File: config.mk
export PLATFORM = ihp-sg13g2
export DESIGN_NAME = dfr_sequencer
export DESIGN_NICKNAME = d
export VERILOG_FILES = /design/src/rtl/dfr_sequencer.sv
export SDC_FILE = /design/constraint.sdc
export NUM_CORES = 1
export LEC_CHECK = 0
export ABC_AREA = 1
export BUFFER_PORTS_ARGS = -buffer_cell sg13g2_buf_4
export CORE_AREA = 20 20 130 242
export CTS_CLUSTER_DIAMETER = 80
export DETAILED_ROUTE_END_ITERATION = 12
export DIE_AREA = 0 0 150 262
export PLACE_DENSITY = 0.74
export SETUP_SLACK_MARGIN = 0.4
export SYNTH_ARGS = -nofsm -noshare
export SYNTH_HDL_FRONTEND = slang
export SYNTH_SLANG_ARGS = --single-unit
File: constraint.sdc
create_clock -name clk -period 7 [get_ports clk]
set_clock_uncertainty 0.15 [all_clocks]
set_input_delay 0 -clock clk [delete_from_list [all_inputs] [get_ports clk]]
set_output_delay 0 -clock clk [all_outputs]
set_load 0.1 [all_outputs]
File: src/rtl/dfr_sequencer.sv
// Run sequencer for the DFR core: reservoir clear, warm-up, history capture and
// output-layer matrix multiply, with internal sample counting, watchdog and abort.
module dfr_sequencer #(
  parameter int SAMPLE_CNT_WIDTH = 16,
  parameter int TIMEOUT_WIDTH    = 16,
  parameter int TIMEOUT_CYCLES   = 1000
) (
  input  logic                        clk,
  input  logic                        rst,
  input  logic                        start,
  input  logic                        abort,
  input  logic                        cfg_mode,
  input  logic [SAMPLE_CNT_WIDTH-1:0] cfg_init_samples,
  input  logic [SAMPLE_CNT_WIDTH-1:0] cfg_num_samples,
  input  logic                        reservoir_valid,
  input  logic                        matrix_multiply_busy,
  output logic                        busy,
  output logic                        dfr_done,
  output logic                        done_pulse,
  output logic                        error,
  output logic [1:0]                  err_code,
  output logic                        reservoir_rst,
  output logic                        matrix_multiply_rst,
  output logic                        reservoir_history_rst,
  output logic                        reservoir_en,
  output logic                        reservoir_history_en,
  output logic                        matrix_multiply_start,
  output logic [SAMPLE_CNT_WIDTH-1:0] history_idx,
  output logic [3:0]                  current_state_out
);
  localparam int CW = SAMPLE_CNT_WIDTH + 1;
  localparam bit WD_EN = (TIMEOUT_CYCLES != 0);
  localparam logic [TIMEOUT_WIDTH-1:0] WD_LAST = TIMEOUT_WIDTH'(WD_EN ? TIMEOUT_CYCLES - 1 : 0);

  typedef enum logic [3:0] {
    S_IDLE     = 4'd0,
    S_CLEAR    = 4'd1,
    S_ISSUE    = 4'd2,
    S_WAIT     = 4'd3,
    S_MM_START = 4'd4,
    S_MM_WAIT  = 4'd5,
    S_FINISH   = 4'd6,
    S_FAULT    = 4'd7,
    S_ABORT    = 4'd8
  } state_t;

  state_t                      state;
  logic                        mode_q;
  logic [SAMPLE_CNT_WIDTH-1:0] init_q;
  logic [SAMPLE_CNT_WIDTH-1:0] num_q;
  logic [CW-1:0]               sample_cnt;
  logic [TIMEOUT_WIDTH-1:0]    wd;
  logic                        mm_guard;

  logic [CW-1:0] total;
  logic          capture;
  logic          last_sample;
  logic          wd_expire;

  // Counter is one bit wider than the config so init+num never wraps.
  assign total       = CW'(init_q) + CW'(num_q);
  assign capture     = sample_cnt >= CW'(init_q);
  assign last_sample = sample_cnt == (total - CW'(1));
  assign wd_expire   = WD_EN && (wd == WD_LAST);

  assign busy                  = (state != S_IDLE) && (state != S_FAULT);
  assign done_pulse            = state == S_FINISH;
  assign reservoir_rst         = (state == S_CLEAR) || (state == S_ABORT);
  assign matrix_multiply_rst   = (state == S_CLEAR) || (state == S_ABORT);
  assign reservoir_history_rst = state == S_CLEAR;
  assign reservoir_en          = state == S_ISSUE;
  assign matrix_multiply_start = state == S_MM_START;
  assign current_state_out     = state;
  // History strobe must coincide with the valid pulse, so it bypasses the state register.
  assign reservoir_history_en  = (state == S_WAIT) && reservoir_valid && !abort && capture;

  always_ff @(posedge clk or posedge rst) begin
    if (rst) begin
      state       <= S_IDLE;
      mode_q      <= 1'b0;
      init_q      <= '0;
      num_q       <= '0;
      sample_cnt  <= '0;
      history_idx <= '0;
      wd          <= '0;
      mm_guard    <= 1'b0;
      dfr_done    <= 1'b0;
      error       <= 1'b0;
      err_code    <= 2'd0;
    end else begin
      case (state)
        S_IDLE, S_FAULT: begin
          if (start) begin
            if (cfg_num_samples == '0) begin
              state    <= S_FAULT;
              error    <= 1'b1;
              err_code <= 2'd1;
              dfr_done <= 1'b0;
            end else begin
              mode_q      <= cfg_mode;
              init_q      <= cfg_init_samples;
              num_q       <= cfg_num_samples;
              sample_cnt  <= '0;
              history_idx <= '0;
              wd          <= '0;
              error       <= 1'b0;
              err_code    <= 2'd0;
              dfr_done    <= 1'b0;
              state       <= S_CLEAR;
            end
          end
        end
        S_CLEAR: state <= abort ? S_ABORT : S_ISSUE;
        S_ISSUE: begin
          wd    <= '0;
          state <= abort ? S_ABORT : S_WAIT;
        end
        S_WAIT: begin
          wd <= wd + TIMEOUT_WIDTH'(1);
          if (abort) begin
            state <= S_ABORT;
          end else if (reservoir_valid) begin
            sample_cnt <= sample_cnt + CW'(1);
            if (capture) history_idx <= history_idx + SAMPLE_CNT_WIDTH'(1);
            state <= (last_sample || (mode_q && capture)) ? S_MM_START : S_ISSUE;
          end else if (wd_expire) begin
            state    <= S_FAULT;
            error    <= 1'b1;
            err_code <= 2'd2;
          end
        end
        S_MM_START: begin
          wd       <= '0;
          mm_guard <= 1'b1;
          state    <= abort ? S_ABORT : S_MM_WAIT;
        end
        S_MM_WAIT: begin
          // Guard cycle gives the multiplier one cycle to raise busy after start.
          wd       <= wd + TIMEOUT_WIDTH'(1);
          mm_guard <= 1'b0;
          if (abort) begin
            state <= S_ABORT;
          end else if (!mm_guard && !matrix_multiply_busy) begin
            state <= (sample_cnt == total) ? S_FINISH : S_ISSUE;
          end else if (wd_expire) begin
            state    <= S_FAULT;
            error    <= 1'b1;
            err_code <= 2'd3;
          end
        end
        S_FINISH: begin
          if (abort) begin
            state <= S_ABORT;
          end else begin
            dfr_done <= 1'b1;
            state    <= S_IDLE;
          end
        end
        S_ABORT: state <= S_IDLE;
        default: state <= S_IDLE;
      endcase
    end
  end
endmodule

After elaboration in Yosys (flattened, before gate mapping)

Cells that the tools add are included.
Widths: inputs -> output; s select.

Register bits after elaboration: 91
Input bits: 39
Output and inout bits: 32
Logic and storage cells: 117

$add $sub $neg: 5
Magnitude comparators: 1
Equality and inequality tests: 23
Mux-type cells: 47
Bitwise logic cells: 1
Reductions and logical operators: 29

Operators by type and width:

| kind                  | count |
|---|---|
| $mux 16               | 5 |
| $mux 17               | 4 |
| $pmux 16 s3           | 1 |
| $mux 4                | 10 |
| $eq 17x17->1          | 2 |
| $pmux 17 s2           | 1 |
| $add 16x1->16 const B | 2 |
| $pmux 16 s2           | 1 |
| $pmux 4 s7            | 1 |
| $ne 2x2->1 const B    | 11 |
| $add 16x16->17        | 1 |
| $add 17x1->17 const B | 1 |
| $ge 17x16->1          | 1 |
| $sub 17x1->17 const B | 1 |
| $eq 16x10->1 const B  | 1 |
| $eq 4x3->1 const B    | 4 |
| $logic_not 16->1      | 1 |
| $mux 2                | 7 |
| $reduce_and 6->1      | 2 |
| $mux 1                | 10 |
| $mux 3                | 3 |
| $reduce_and 3->1      | 3 |
| $eq 4x2->1 const B    | 2 |
| $reduce_and 8->1      | 1 |
| other kinds (16)      | 30 |

Longest topological paths before layout

Gate-level depths: netlist of the first run.

Depth after elaboration: 8
Depth in mapped cells: 28
Depth with buffers taken out: 28

Worst setup path before layout of the first run

No wires, ideal clock.

Path type: reg2reg
From: register state[0], in the netlist current_state_out[0]
To: register history_idx[10]
Arrival time: 2824 ps
Required time: 6725 ps
Path slack: 3900 ps
Stages on the path, launching flop included: 20
Buffers on the path: 2
Period minus slack after synthesis: 3100 ps
Path through: dfrbpq_1 -> buf_4 -> nor2_1 -> a22oi_1 -> nor2_1 -> a21oi_1 -> nand2b_1 -> nor3_2 -> inv_1 -> nor2_1 -> buf_2 -> inv_2 -> nand2_1 -> inv_2 -> nor2_1 -> nand2_1 -> nor3_1 -> nand2_1 -> o21ai_1 -> a21oi_1

Longest elaborated chain between the ends: 4

Ends and longest elaborated chain:

| what                                                                    | line | text |
|---|---|---|
| start, declared                                                         | 47   | `state_t state;` |
| start signal, assigned                                                  | 113  | `S_CLEAR: state <= abort ? S_ABORT : S_ISSUE;` |
| start signal, assigned                                                  | 116  | `state <= abort ? S_ABORT : S_WAIT;` |
| start signal, assigned                                                  | 125  | `state <= (last_sample \|\| (mode_q && capture)) ? S_MM_START : S_ISSUE;` |
| $eq 4x3->1 / $logic_not 4->1 (equally long branches)                    | 91   | `case (state)` |
| $reduce_or 2->1                                                         | 91   |  |
| $ne 2x2->1 (no source line) / $reduce_bool 2->1 (equally long branches) | n/a  |  |
| $reduce_and 6->1 (no source line)                                       | n/a  |  |
| end signal, assigned                                                    | 124  | `if (capture) history_idx <= history_idx + SAMPLE_CNT_WIDTH'(1);` |
| end, declared                                                           | 28   | `output logic [SAMPLE_CNT_WIDTH-1:0] history_idx,` |

Several ways; a longest one is shown, not always the timed one.
A chain may end at the register's enable or synchronous reset.

Final worst setup path of the first run

From: register init_q[0]
To: register state[1], in the netlist current_state_out[1]

Longest elaborated chain between the ends: 8

Ends and longest elaborated chain:

| what                   | line | text |
|---|---|---|
| start, declared        | 49   | `logic [SAMPLE_CNT_WIDTH-1:0] init_q;` |
| start signal, assigned | 101  | `init_q <= cfg_init_samples;` |
| $add 16x16->17         | 61   | `assign total = CW'(init_q) + CW'(num_q);` |
| $sub 17x1->17          | 63   | `assign last_sample = sample_cnt == (total - CW'(1));` |
| $eq 17x17->1           | 63   |  |
| $logic_or 1x1->1 *     | 125  |  |
| $mux 3 *               | 125  |  |
| $mux 4 *               | 122  | `end else if (reservoir_valid) begin` |
| $mux 4 *               | 120  | `if (abort) begin` |
| $pmux 4 s7 *           | 91   |  |
| end signal, assigned   | 116  |  |
| end signal, assigned   | 125  |  |
| end signal, assigned   | 135  | `state <= abort ? S_ABORT : S_MM_WAIT;` |

Mark *: on every way between the ends. The rest lies on a longest branch, timed or not.

==> out/metrics.cfg, run 1 <==
[route]
wl_metal2_mm = 11.3
vias_per_cell = 5.76
totalWireLength_mm = 21.4
drc = 0
firstDrtPassIters = 5
ant_nets = 0
wl_metal4_um = 572
wl_per_cell_um = 21.8
route.vias.total = 5649
drtIter0Drc = 260
metal3_length_mm = 9.52

[global_routing]
grt_pass1_vias = 5699
track_usage_pct = 7.65
grt_max_degree = 17
grt_first_pass_wirelength_mm = 34.4
grt_overflow_total = 0
antenna_found_initial = 0

[sta]
max_slew_margin_pct = 85.2
final_min_period_over_clock_period_pct = 47.3
rsz0062_at_grt = no
finalSetupTns_ps = 0
worst_pin_slew_ps = 372
setup_viol_count_final = 0
fmax_mhz = 302
drv_fanout = 1
drv_slew = 0
hold_viol_final = 0
finalCriticalPeriod_ps = 3310

[cells_and_area]
layout_commonest_cell = nand2_1
layout_common_cells = nand2_1 (175), inv_1 (134), nor2_1 (102)
multiInputGateArea_mm2 = 0.00533
area_delta_synth_final_pct = 23.9
final_util_pct = 54.9
fillCellCount = 1351
seqCellArea_mm2 = 0.00446
diodes = 0
final_cell_area_mm2 = 0.0132
nets = 1017
drive_gt1_share_pct = 13.0

[critical_path]
crit_type = flop to flop
arrival_ps = 3340
cp_max_fo = 4
end_kind = flop
cpMostUsedCell = nand2_2
cp_data_required_time_ps = 7030
setup.worst_path.start_class = flop
cpPeakStageDelay_ps = 390
cp_slowest_cell = dlygate4sd3_1

[job]
drv_cap = 0

[die]
floorplan.initialDensity_pct = 44.3
io_pins = 71
fp.dieW_um = 150
die_h_um = 262
fp-row-count = 58
die-area_mm2 = 0.0393
taps = 0
core_mm2 = 0.0240

[run_status]
status = finished with violations
violations = max-fanout violations

[clocking]
cts_tree = done
clock_latency_ps = 300
cts_inserted_buffers = 17
cts.sinks = 91
cts-root-buf = buf_8
post_cts_resize_count = 0
htreeDepth = 4
cts.reportedPaths.clkPinSlew_ps = 30
cts.path.max_buffers = 2

[yosys]
synth_compound_gate_area_share_pct = 8.97
syn_area_mm2 = 0.0106
synthSimpleGateAreaFrac_pct = 35.6
syn_avg_cell_area_um2 = 12.7
synth_comb_area_leader = simple AND/OR/NAND/NOR gates
synth_mux_area_share_pct = 1.88
ys.warnings.count = 1
syn_inst = 835
yosysUniqueCellTypes = 31
synth-seq-area-share_pct = 41.9
ys.flop_type = dfrbpq_1
synth-xor-area-share_pct = 3.68
ys_ff_latch = 91
postSynthNetCount = 874

[place]
dpl.hpwl_mm = 17.2
gp_congestion = 0.560
place_area_mm2 = 0.0117
io_buffers = 70

[power_and_ir_drop]
peakVddDrop_mv = 3.20
power.density_mw_per_mm2 = 203
leakagePower_nw = 760

[hold_path]
hp-class = input port to flop

path summary, 6_finish.rpt:
check,depth (start not counted),startpoint,slack [ps],to
setup / recovery,26,init_q[0],3690,current_state_out[1]
hold / removal,7,matrix_multiply_busy,10,current_state_out[2]
setup reg to reg,26,init_q[0],3690,current_state_out[1]
hold reg to reg,2,err_code[0],140,err_code[0]
max in group asynchronous,7,rst,5430,num_q[8]
min in group asynchronous,3,rst,290,current_state_out[3]
stage by stage:
| step | std cells | worst slack [ps] | power (mW) | hold WS (ps) |
|---|---|---|---|---|
| 3_5_place_dp | 919 | 4270 | 2.15 | 17.4 |
| 3_3_place_gp | 919 | 4320 | 2.12 | 16.7 |
| 4_1_cts | 981 | 3700 | 2.68 | 0.307 |
| 5_1_grt | 981 | 3430 | 2.85 | 51.6 |
| 6_report | 981 | 3690 | 2.68 | 14.4 |
| 2_1_floorplan | 835 | 3900 | 1.90 | -50.6 |
cell type report:
type	instances	share of cell area, %
Multi-Input combinational cell	596	40.4
Clock inverter	5	0.207
Clock buffer	17	5.69
Sequential cell	91	33.8
Timing Repair Buffer	140	14.3
Inverter	132	5.50
Yosys cell counts (11+ instances only):
cell	number	area, um^2
o21ai_1	52	472
dfrbpq_1	91	4460
nand3_1	59	535
buf_1	14	102
nand4_1	12	131
nand2_2	24	261
mux2_1	11	200
nand2b_1	11	99.8
nor3_1	40	363
a22oi_1	12	130
a21oi_1	31	281
inv_1	129	702
xnor2_1	20	290
nor2_1	102	740
nand2_1	175	1270
timing repair:
item                                    in CTS  in global routing
endpoints found under the setup margin       0                  0
endpoints found under the hold margin       47                  0
setup buffers                                0                  0
hold buffers                                40                  0
cells by family (layout without fill, tap and decap cells):
family / count (synthesis) / in the layout
AOI/OAI and AO/OA: 100 / 100
xor gates and xnor gates: 27 / 27
buffers and inverters: 148 / 294
DFF: 91 / 91
muxes: 11 / 11
and+or+nand+nor: 458 / 458
power by group:
part	switching, mW	internal [mW]
Combinational	0.769	0.425
Clock	0.160	0.344
Sequential	0.0715	0.907
Total	1.00	1.68
worst max-delay path, delay by kind of cell, from the launching register on:
| family | cells | cell delay, ps |
|---|---|---|
| simple gates | 19 | 1550 |
| compound gates | 4 | 410 |
| flops | 1 | 220 |
| buf+inv | 2 | 750 |
| xor+xnor | 1 | 110 |
registers in the layout, summed over array words and instances, names as in the netlist:
register           cells
err_code               2
wd                    16
mode_q                 1
num_q                 16
mm_guard               1
init_q                16
error                  1
current_state_out      4
dfr_done               1
sample_cnt            17
history_idx           16
routing by layer:
layer   global-route usage (%)  part of all wire (%)
Metal4                       0                   2.7
Metal3                    12.2                    45
Metal2                    19.1                    53
Metal5                       0                     0
(Power assumes the default switching activity.)
==> inputs of run 2 (changes only) <==
Clock period 7 ns to 3.4 ns, I/O delays scaled along.
==> out/metrics.cfg, run 2 (same netlist as run 1, synthesis figures left out) <==
[die]
die_h_um = 262  ; unchanged
fp-row-count = 58  ; unchanged
core_mm2 = 0.0240  ; unchanged
floorplan.initialDensity_pct = 44.3  ; unchanged
die-area_mm2 = 0.0393  ; unchanged
io_pins = 71  ; unchanged
fp.dieW_um = 150  ; unchanged
taps = 0  ; unchanged

[critical_path]
r2r_slack_ps = 370  ; -3330 ps
cp_slowest_cell = dfrbpq_1
cp_max_fo = 4  ; unchanged
cpMostUsedCell = buf_1
setup.worst_path.start_class = flop
crit_path_start = current_state_out[2]
cpPeakStageDelay_ps = 240  ; -150 ps
worstReg2RegStart = current_state_out[2]
crit_type = flop to flop
r2r_end = current_state_out[1]
cp_data_required_time_ps = 3420  ; -3610 ps
ff2ff_path_depth = 32  ; +23%
arrival_ps = 3050  ; -290 ps
end_kind = flop

[sta]
fmax_mhz = 330  ; +9.0%
finalSetupTns_ps = 0  ; unchanged
finalCriticalPeriod_ps = 3030  ; -274 ps
drv_fanout = 1  ; unchanged
worst_pin_slew_ps = 331  ; -40.3 ps
hold_viol_final = 0  ; unchanged
rsz0062_at_grt = no
final_min_period_over_clock_period_pct = 89.3  ; +42 points
drv_slew = 0  ; unchanged
max_slew_margin_pct = 86.8  ; +1.6 points
setup_viol_count_final = 0  ; unchanged

[clocking]
clock_latency_ps = 300  ; about the same
htreeDepth = 4  ; unchanged
cts.sinks = 91  ; unchanged
cts.reportedPaths.clkPinSlew_ps = 30  ; about the same
cts_tree = done
cts-root-buf = buf_8
cts.path.max_buffers = 2  ; unchanged
cts_inserted_buffers = 17  ; unchanged

[place]
gp_congestion = 0.554  ; -1.2%
io_buffers = 70  ; unchanged
dpl.hpwl_mm = 17.4  ; +1.2%

[route]
ant_nets = 0  ; unchanged
drtIter0Drc = 386  ; +48%
route.vias.total = 5964  ; +5.6%
firstDrtPassIters = 4  ; -1
wl_metal4_um = 732  ; +28%
wl_metal2_mm = 12.0  ; +6.8%
vias_per_cell = 5.86  ; +1.8%
metal3_length_mm = 10.2  ; +7.1%
drc = 0  ; unchanged
wl_per_cell_um = 22.6  ; +3.9%
totalWireLength_mm = 23.0  ; +7.7%

[cells_and_area]
diodes = 0  ; unchanged
layout_commonest_cell = nand2_1
largest_reg_flops = 17  ; unchanged
nets = 1053  ; +3.5%
area_delta_synth_final_pct = 27.3
layout_common_cells = nand2_1 (159), inv_1 (133), nor2_1 (97)
final_util_pct = 56.4  ; +1.5 points
top_register = sample_cnt
drive_gt1_share_pct = 15.3  ; +2.3 points

[run_status]
violations = max-fanout violations
status = finished with violations

[global_routing]
use_metal3_pct = 12.5  ; +0.27 points
grt_most_used_layer = Metal2
grt_max_degree = 17  ; unchanged
use_metal2_pct = 18.8  ; -0.25 points
grt_first_pass_wirelength_mm = 35.4  ; +2.8%
track_usage_pct = 7.78  ; +0.13 points
use_metal4_pct = 0.506  ; +0.51 points
grt_pass1_vias = 5763  ; +1.1%
antenna_found_initial = 0  ; unchanged
grt_overflow_total = 0  ; unchanged

[hold_path]
hp-class = input port to flop
hold_depth = 4  ; -3
whs_endpoint = init_q[7]
hp-start = cfg_init_samples[7]

[job]
drv_cap = 0  ; unchanged

[power_and_ir_drop]
clockPowerShare_pct = 18.3  ; -0.5 points
power.density_mw_per_mm2 = 420  ; +110%
p_sw_share_pct = 38.3  ; +0.95 points
leakagePower_nw = 738  ; -2.9%
seqPwrFrac_pct = 35.5  ; -1.1 points
total_power_mw = 5.69  ; +110%
peakVddDrop_mv = 6.36  ; +99%
internal_power_mw = 3.51  ; +110%
p_switching_mw = 2.18  ; +120%
combPwrFrac_pct = 46.2  ; +1.6 points

## run 2: cell count changes in the layout (fill, tap and decap cells not counted), sizes merged
cell	change
buf	+36
dlygate4sd2	+2
dlygate4sd3	-2
## run 2: how the worst max path moves through the flow
stage / slack (ps) / endpoint / depth (start not counted)
after floorplan: 360 / history_idx[10] / 19
after global placement: 870 / current_state_out[2] / 20
after detailed placement: 860 / history_idx[14] / 15
after CTS: 480 / current_state_out[2] / 26
after global routing: 130 / current_state_out[1] / 32
final: 370 / current_state_out[1] / 32
## run 2: critical path: cells and delay by family (launching register included)
| kind | cells | cell delay [ps] |
|---|---|---|
| simple gates | 5 | 500 |
| buf+inv | 24 | 1760 |
| flops | 1 | 240 |
| compound gates | 3 | 240 |
## run 2: layer usage
| metal | up-vias | part of all wire [%] |
|---|---|---|
| Metal2 | 2719 | 52 |
| Metal1 | 3109 | - |
| Metal3 | 134 | 44 |
| Metal5 | - | 0.17 |
| Metal4 | 2 | 3.2 |
## run 2: layout make-up
cell class | instances | area (um^2)
sequential | 91 | 4460
multi-input combinational | 596 | 5430
clock buffer | 17 | 749
clock inverter | 5 | 27.2
fill | 1338 | 10500
inverter | 132 | 726
timing repair buffer | 176 | 2140
## run 2: power by group through the flow
stage               combinational, mW  sequential [mW]  clock [mW]
floorplan                        1.79             2.12           0
global placement                 2.35             2.03           0
detailed placement               2.41             2.03           0
CTS                              2.46             2.02        1.06
global route                     2.88             2.05        1.10
finish                           2.63             2.02        1.04
## run 2: what timing repair did
action / CTS / global route
setup endpoints to repair: 0 / 2
setup buffers: 0 / 35
resized for setup: 0 / 25
hold buffers: 40 / 0
hold endpoints to repair: 48 / 0
## run 2: metrics by stage
step           setup slack, ps  hold WS [ps]  area [um^2]  cells
2_1_floorplan              365         -50.6        10700    835
3_3_place_gp               870          15.6        11800    920
6_report                   365           104        13500   1017
3_5_place_dp               855          18.1        11800    920
4_1_cts                    477          8.81        13200    982
5_1_grt                    126          96.2        13500   1017
==> inputs of run 3 (changes only) <==
Settings changed: CORE_AREA 20 20 130 242 to 20 20 145 271, DIE_AREA 0 0 150 262 to 0 0 165 291, PLACE_DENSITY 0.74 to 0.62.
==> out/metrics.cfg, run 3 (same netlist as run 1, synthesis figures left out) <==
[run_status]
status = finished with violations
violations = max-fanout violations

[global_routing]
grt_pass1_vias = 5601  ; -2.8%
grt_first_pass_wirelength_mm = 37.5  ; +5.8%
grt_max_degree = 17  ; unchanged
grt_overflow_total = 0  ; unchanged
track_usage_pct = 6.94  ; -0.85 points
antenna_found_initial = 0  ; unchanged

[critical_path]
setup.worst_path.start_class = flop
cp_data_required_time_ps = 3430  ; about the same
arrival_ps = 2770  ; -280 ps
cp_max_fo = 4  ; unchanged
crit_type = flop to flop
end_kind = flop

[cells_and_area]
layout_commonest_cell = nand2_1
layout_common_cells = nand2_1 (174), inv_1 (133), nor2_1 (100)
diodes = 0  ; unchanged
area_delta_synth_final_pct = 24.3
largest_reg_flops = 17  ; unchanged
top_register = sample_cnt
fillCellCount = 1951  ; +46%
final_cell_area_mm2 = 0.0132  ; -2.4%
nets = 1022  ; -2.9%
drive_gt1_share_pct = 13.6  ; -1.7 points

[sta]
final_min_period_over_clock_period_pct = 80.7  ; -8.5 points
setup_viol_count_final = 0  ; unchanged
rsz0062_at_grt = no
max_slew_margin_pct = 87.6  ; +0.79 points
fmax_mhz = 364  ; +11%
drv_fanout = 1  ; unchanged
worst_pin_slew_ps = 311  ; -19.8 ps
drv_slew = 0  ; unchanged
hold_viol_final = 0  ; unchanged
finalCriticalPeriod_ps = 2750  ; -289 ps
finalSetupTns_ps = 0  ; unchanged
fin_ws_ps = 655  ; +289 ps

[place]
place_area_mm2 = 0.0118  ; +0.12%
dpl.hpwl_mm = 19.6  ; +13%
gp_congestion = 0.532  ; -3.9%
io_buffers = 70  ; unchanged
place_ws_ps = 658  ; -197 ps

[clocking]
clock_latency_ps = 300  ; about the same
cts.path.max_buffers = 2  ; unchanged
cts_tree = done
cts.reportedPaths.clkPinSlew_ps = 30  ; about the same
cts.sinks = 91  ; unchanged
htreeDepth = 4  ; unchanged
cts-root-buf = buf_8
post_cts_resize_count = 0  ; unchanged
cts_inserted_buffers = 17  ; unchanged

[power_and_ir_drop]
total_power_mw = 5.64  ; -1.0%
peakVddDrop_mv = 7.97  ; +25%
leakagePower_nw = 1160  ; +57%
power.density_mw_per_mm2 = 426  ; +1.4%

[die]
io_pins = 71  ; unchanged
taps = 0  ; unchanged
die_h_um = 291  ; +11%
fp.dieW_um = 165  ; +10%
core_mm2 = 0.0307  ; +28%
die-area_mm2 = 0.0480  ; +22%
fp-row-count = 65  ; +12%
floorplan.initialDensity_pct = 34.7  ; -9.6 points

[route]
vias_per_cell = 5.89  ; +0.45%
top_layer = Metal4
metal3_length_mm = 8.73  ; -14%
drtIter0Drc = 293  ; -24%
wl_metal2_mm = 14.2  ; +18%
ant_nets = 0  ; unchanged
totalWireLength_mm = 24.0  ; +4.2%
firstDrtPassIters = 4  ; unchanged
drc = 0  ; unchanged
route.vias.total = 5808  ; -2.6%
wl_per_cell_um = 24.3  ; +7.4%
wl_metal4_mm = 1.04  ; +42%

[hold_path]
hp-class = input port to flop

[job]
drv_cap = 0  ; unchanged

-- run 3: cell types whose count changed in the layout (fill, tap and decap cells not counted), moves of 2 or more --
cell,previous run,this run
dfrbpq_2,2,0
buf_1,66,36
nand2_2,40,25
nand2_1,159,174
dlygate4sd2_1,2,0
nor2_2,13,10
nor2_1,97,100
dfrbpq_1,89,91
-- run 3: layout make-up --
cell class                 instances  area (um^2)  share of cell area [%]
inverter                         132          726                    5.49
clock inverter                     5         27.2                   0.206
clock buffer                      17          749                    5.67
timing repair buffer             145         1910                    14.5
multi-input combinational        596         5350                    40.4
sequential                        91         4460                    33.7
-- run 3: per-stage QoR --
stage / utilization (%) / instances / hold slack [ps]
global route: 43.1 / 986 / 68.0
global placement: 38.4 / 922 / 15.1
CTS: 43.0 / 982 / 69.8
floorplan: - / 835 / -50.6
detailed placement: 38.4 / 922 / 19.8
finish: 43.1 / 986 / 91.0
-- run 3: layer usage --
metal	GRT usage, %	vias up
Metal1	-	3046
Metal2	19.5	2612
Metal3	8.95	150
Metal4	0.330	0
Metal5	0	-
-- run 3: critical path: stages (launching register included) --
cell      delay, ps
dfrbpq_1        230
nand2_2          70
o21ai_1         160
xor2_1          210
xnor2_1         150
xnor2_1         120
nand3_1         130
nor3_1          150
nand2_1         100
nor2_1           80
nand2_1          70
a21oi_1          80
nand2_1          70
nor2_1           70
nand2_1          70
nor2_1          100
nand3_1         100
nor2_1           70
nand3_1         150
nand2_2          70
nand2_2          60
nand2_1          50
nand2_2          50
a21oi_2          60
-- run 3: path summary, 6_finish.rpt --
check / from / to / cells past startpoint / slack [ps]
max reg2reg: init_q[0] / current_state_out[2] / 23 / 650
min reg2reg: err_code[0] / err_code[0] / 2 / 150
min: cfg_init_samples[3] / init_q[3] / 4 / 90
max: init_q[0] / current_state_out[2] / 23 / 650
max in group asynchronous: rst / num_q[8] / 7 / 1910
min in group asynchronous: rst / history_idx[0] / 3 / 200
-- run 3: repair_timing --
item                                    4_1_cts  5_1_grt
endpoints found under the setup margin        0        2
hold buffers                                 38        0
setup buffers                                 0        4
hold endpoints to repair                     46        0
-- run 3: where the power goes --
part / total [mW] / switching [mW] / internal, mW
sequential: 2.02 / 0.153 / 1.87
combinational: 2.56 / 1.68 / 0.880
clock: 1.06 / 0.347 / 0.709
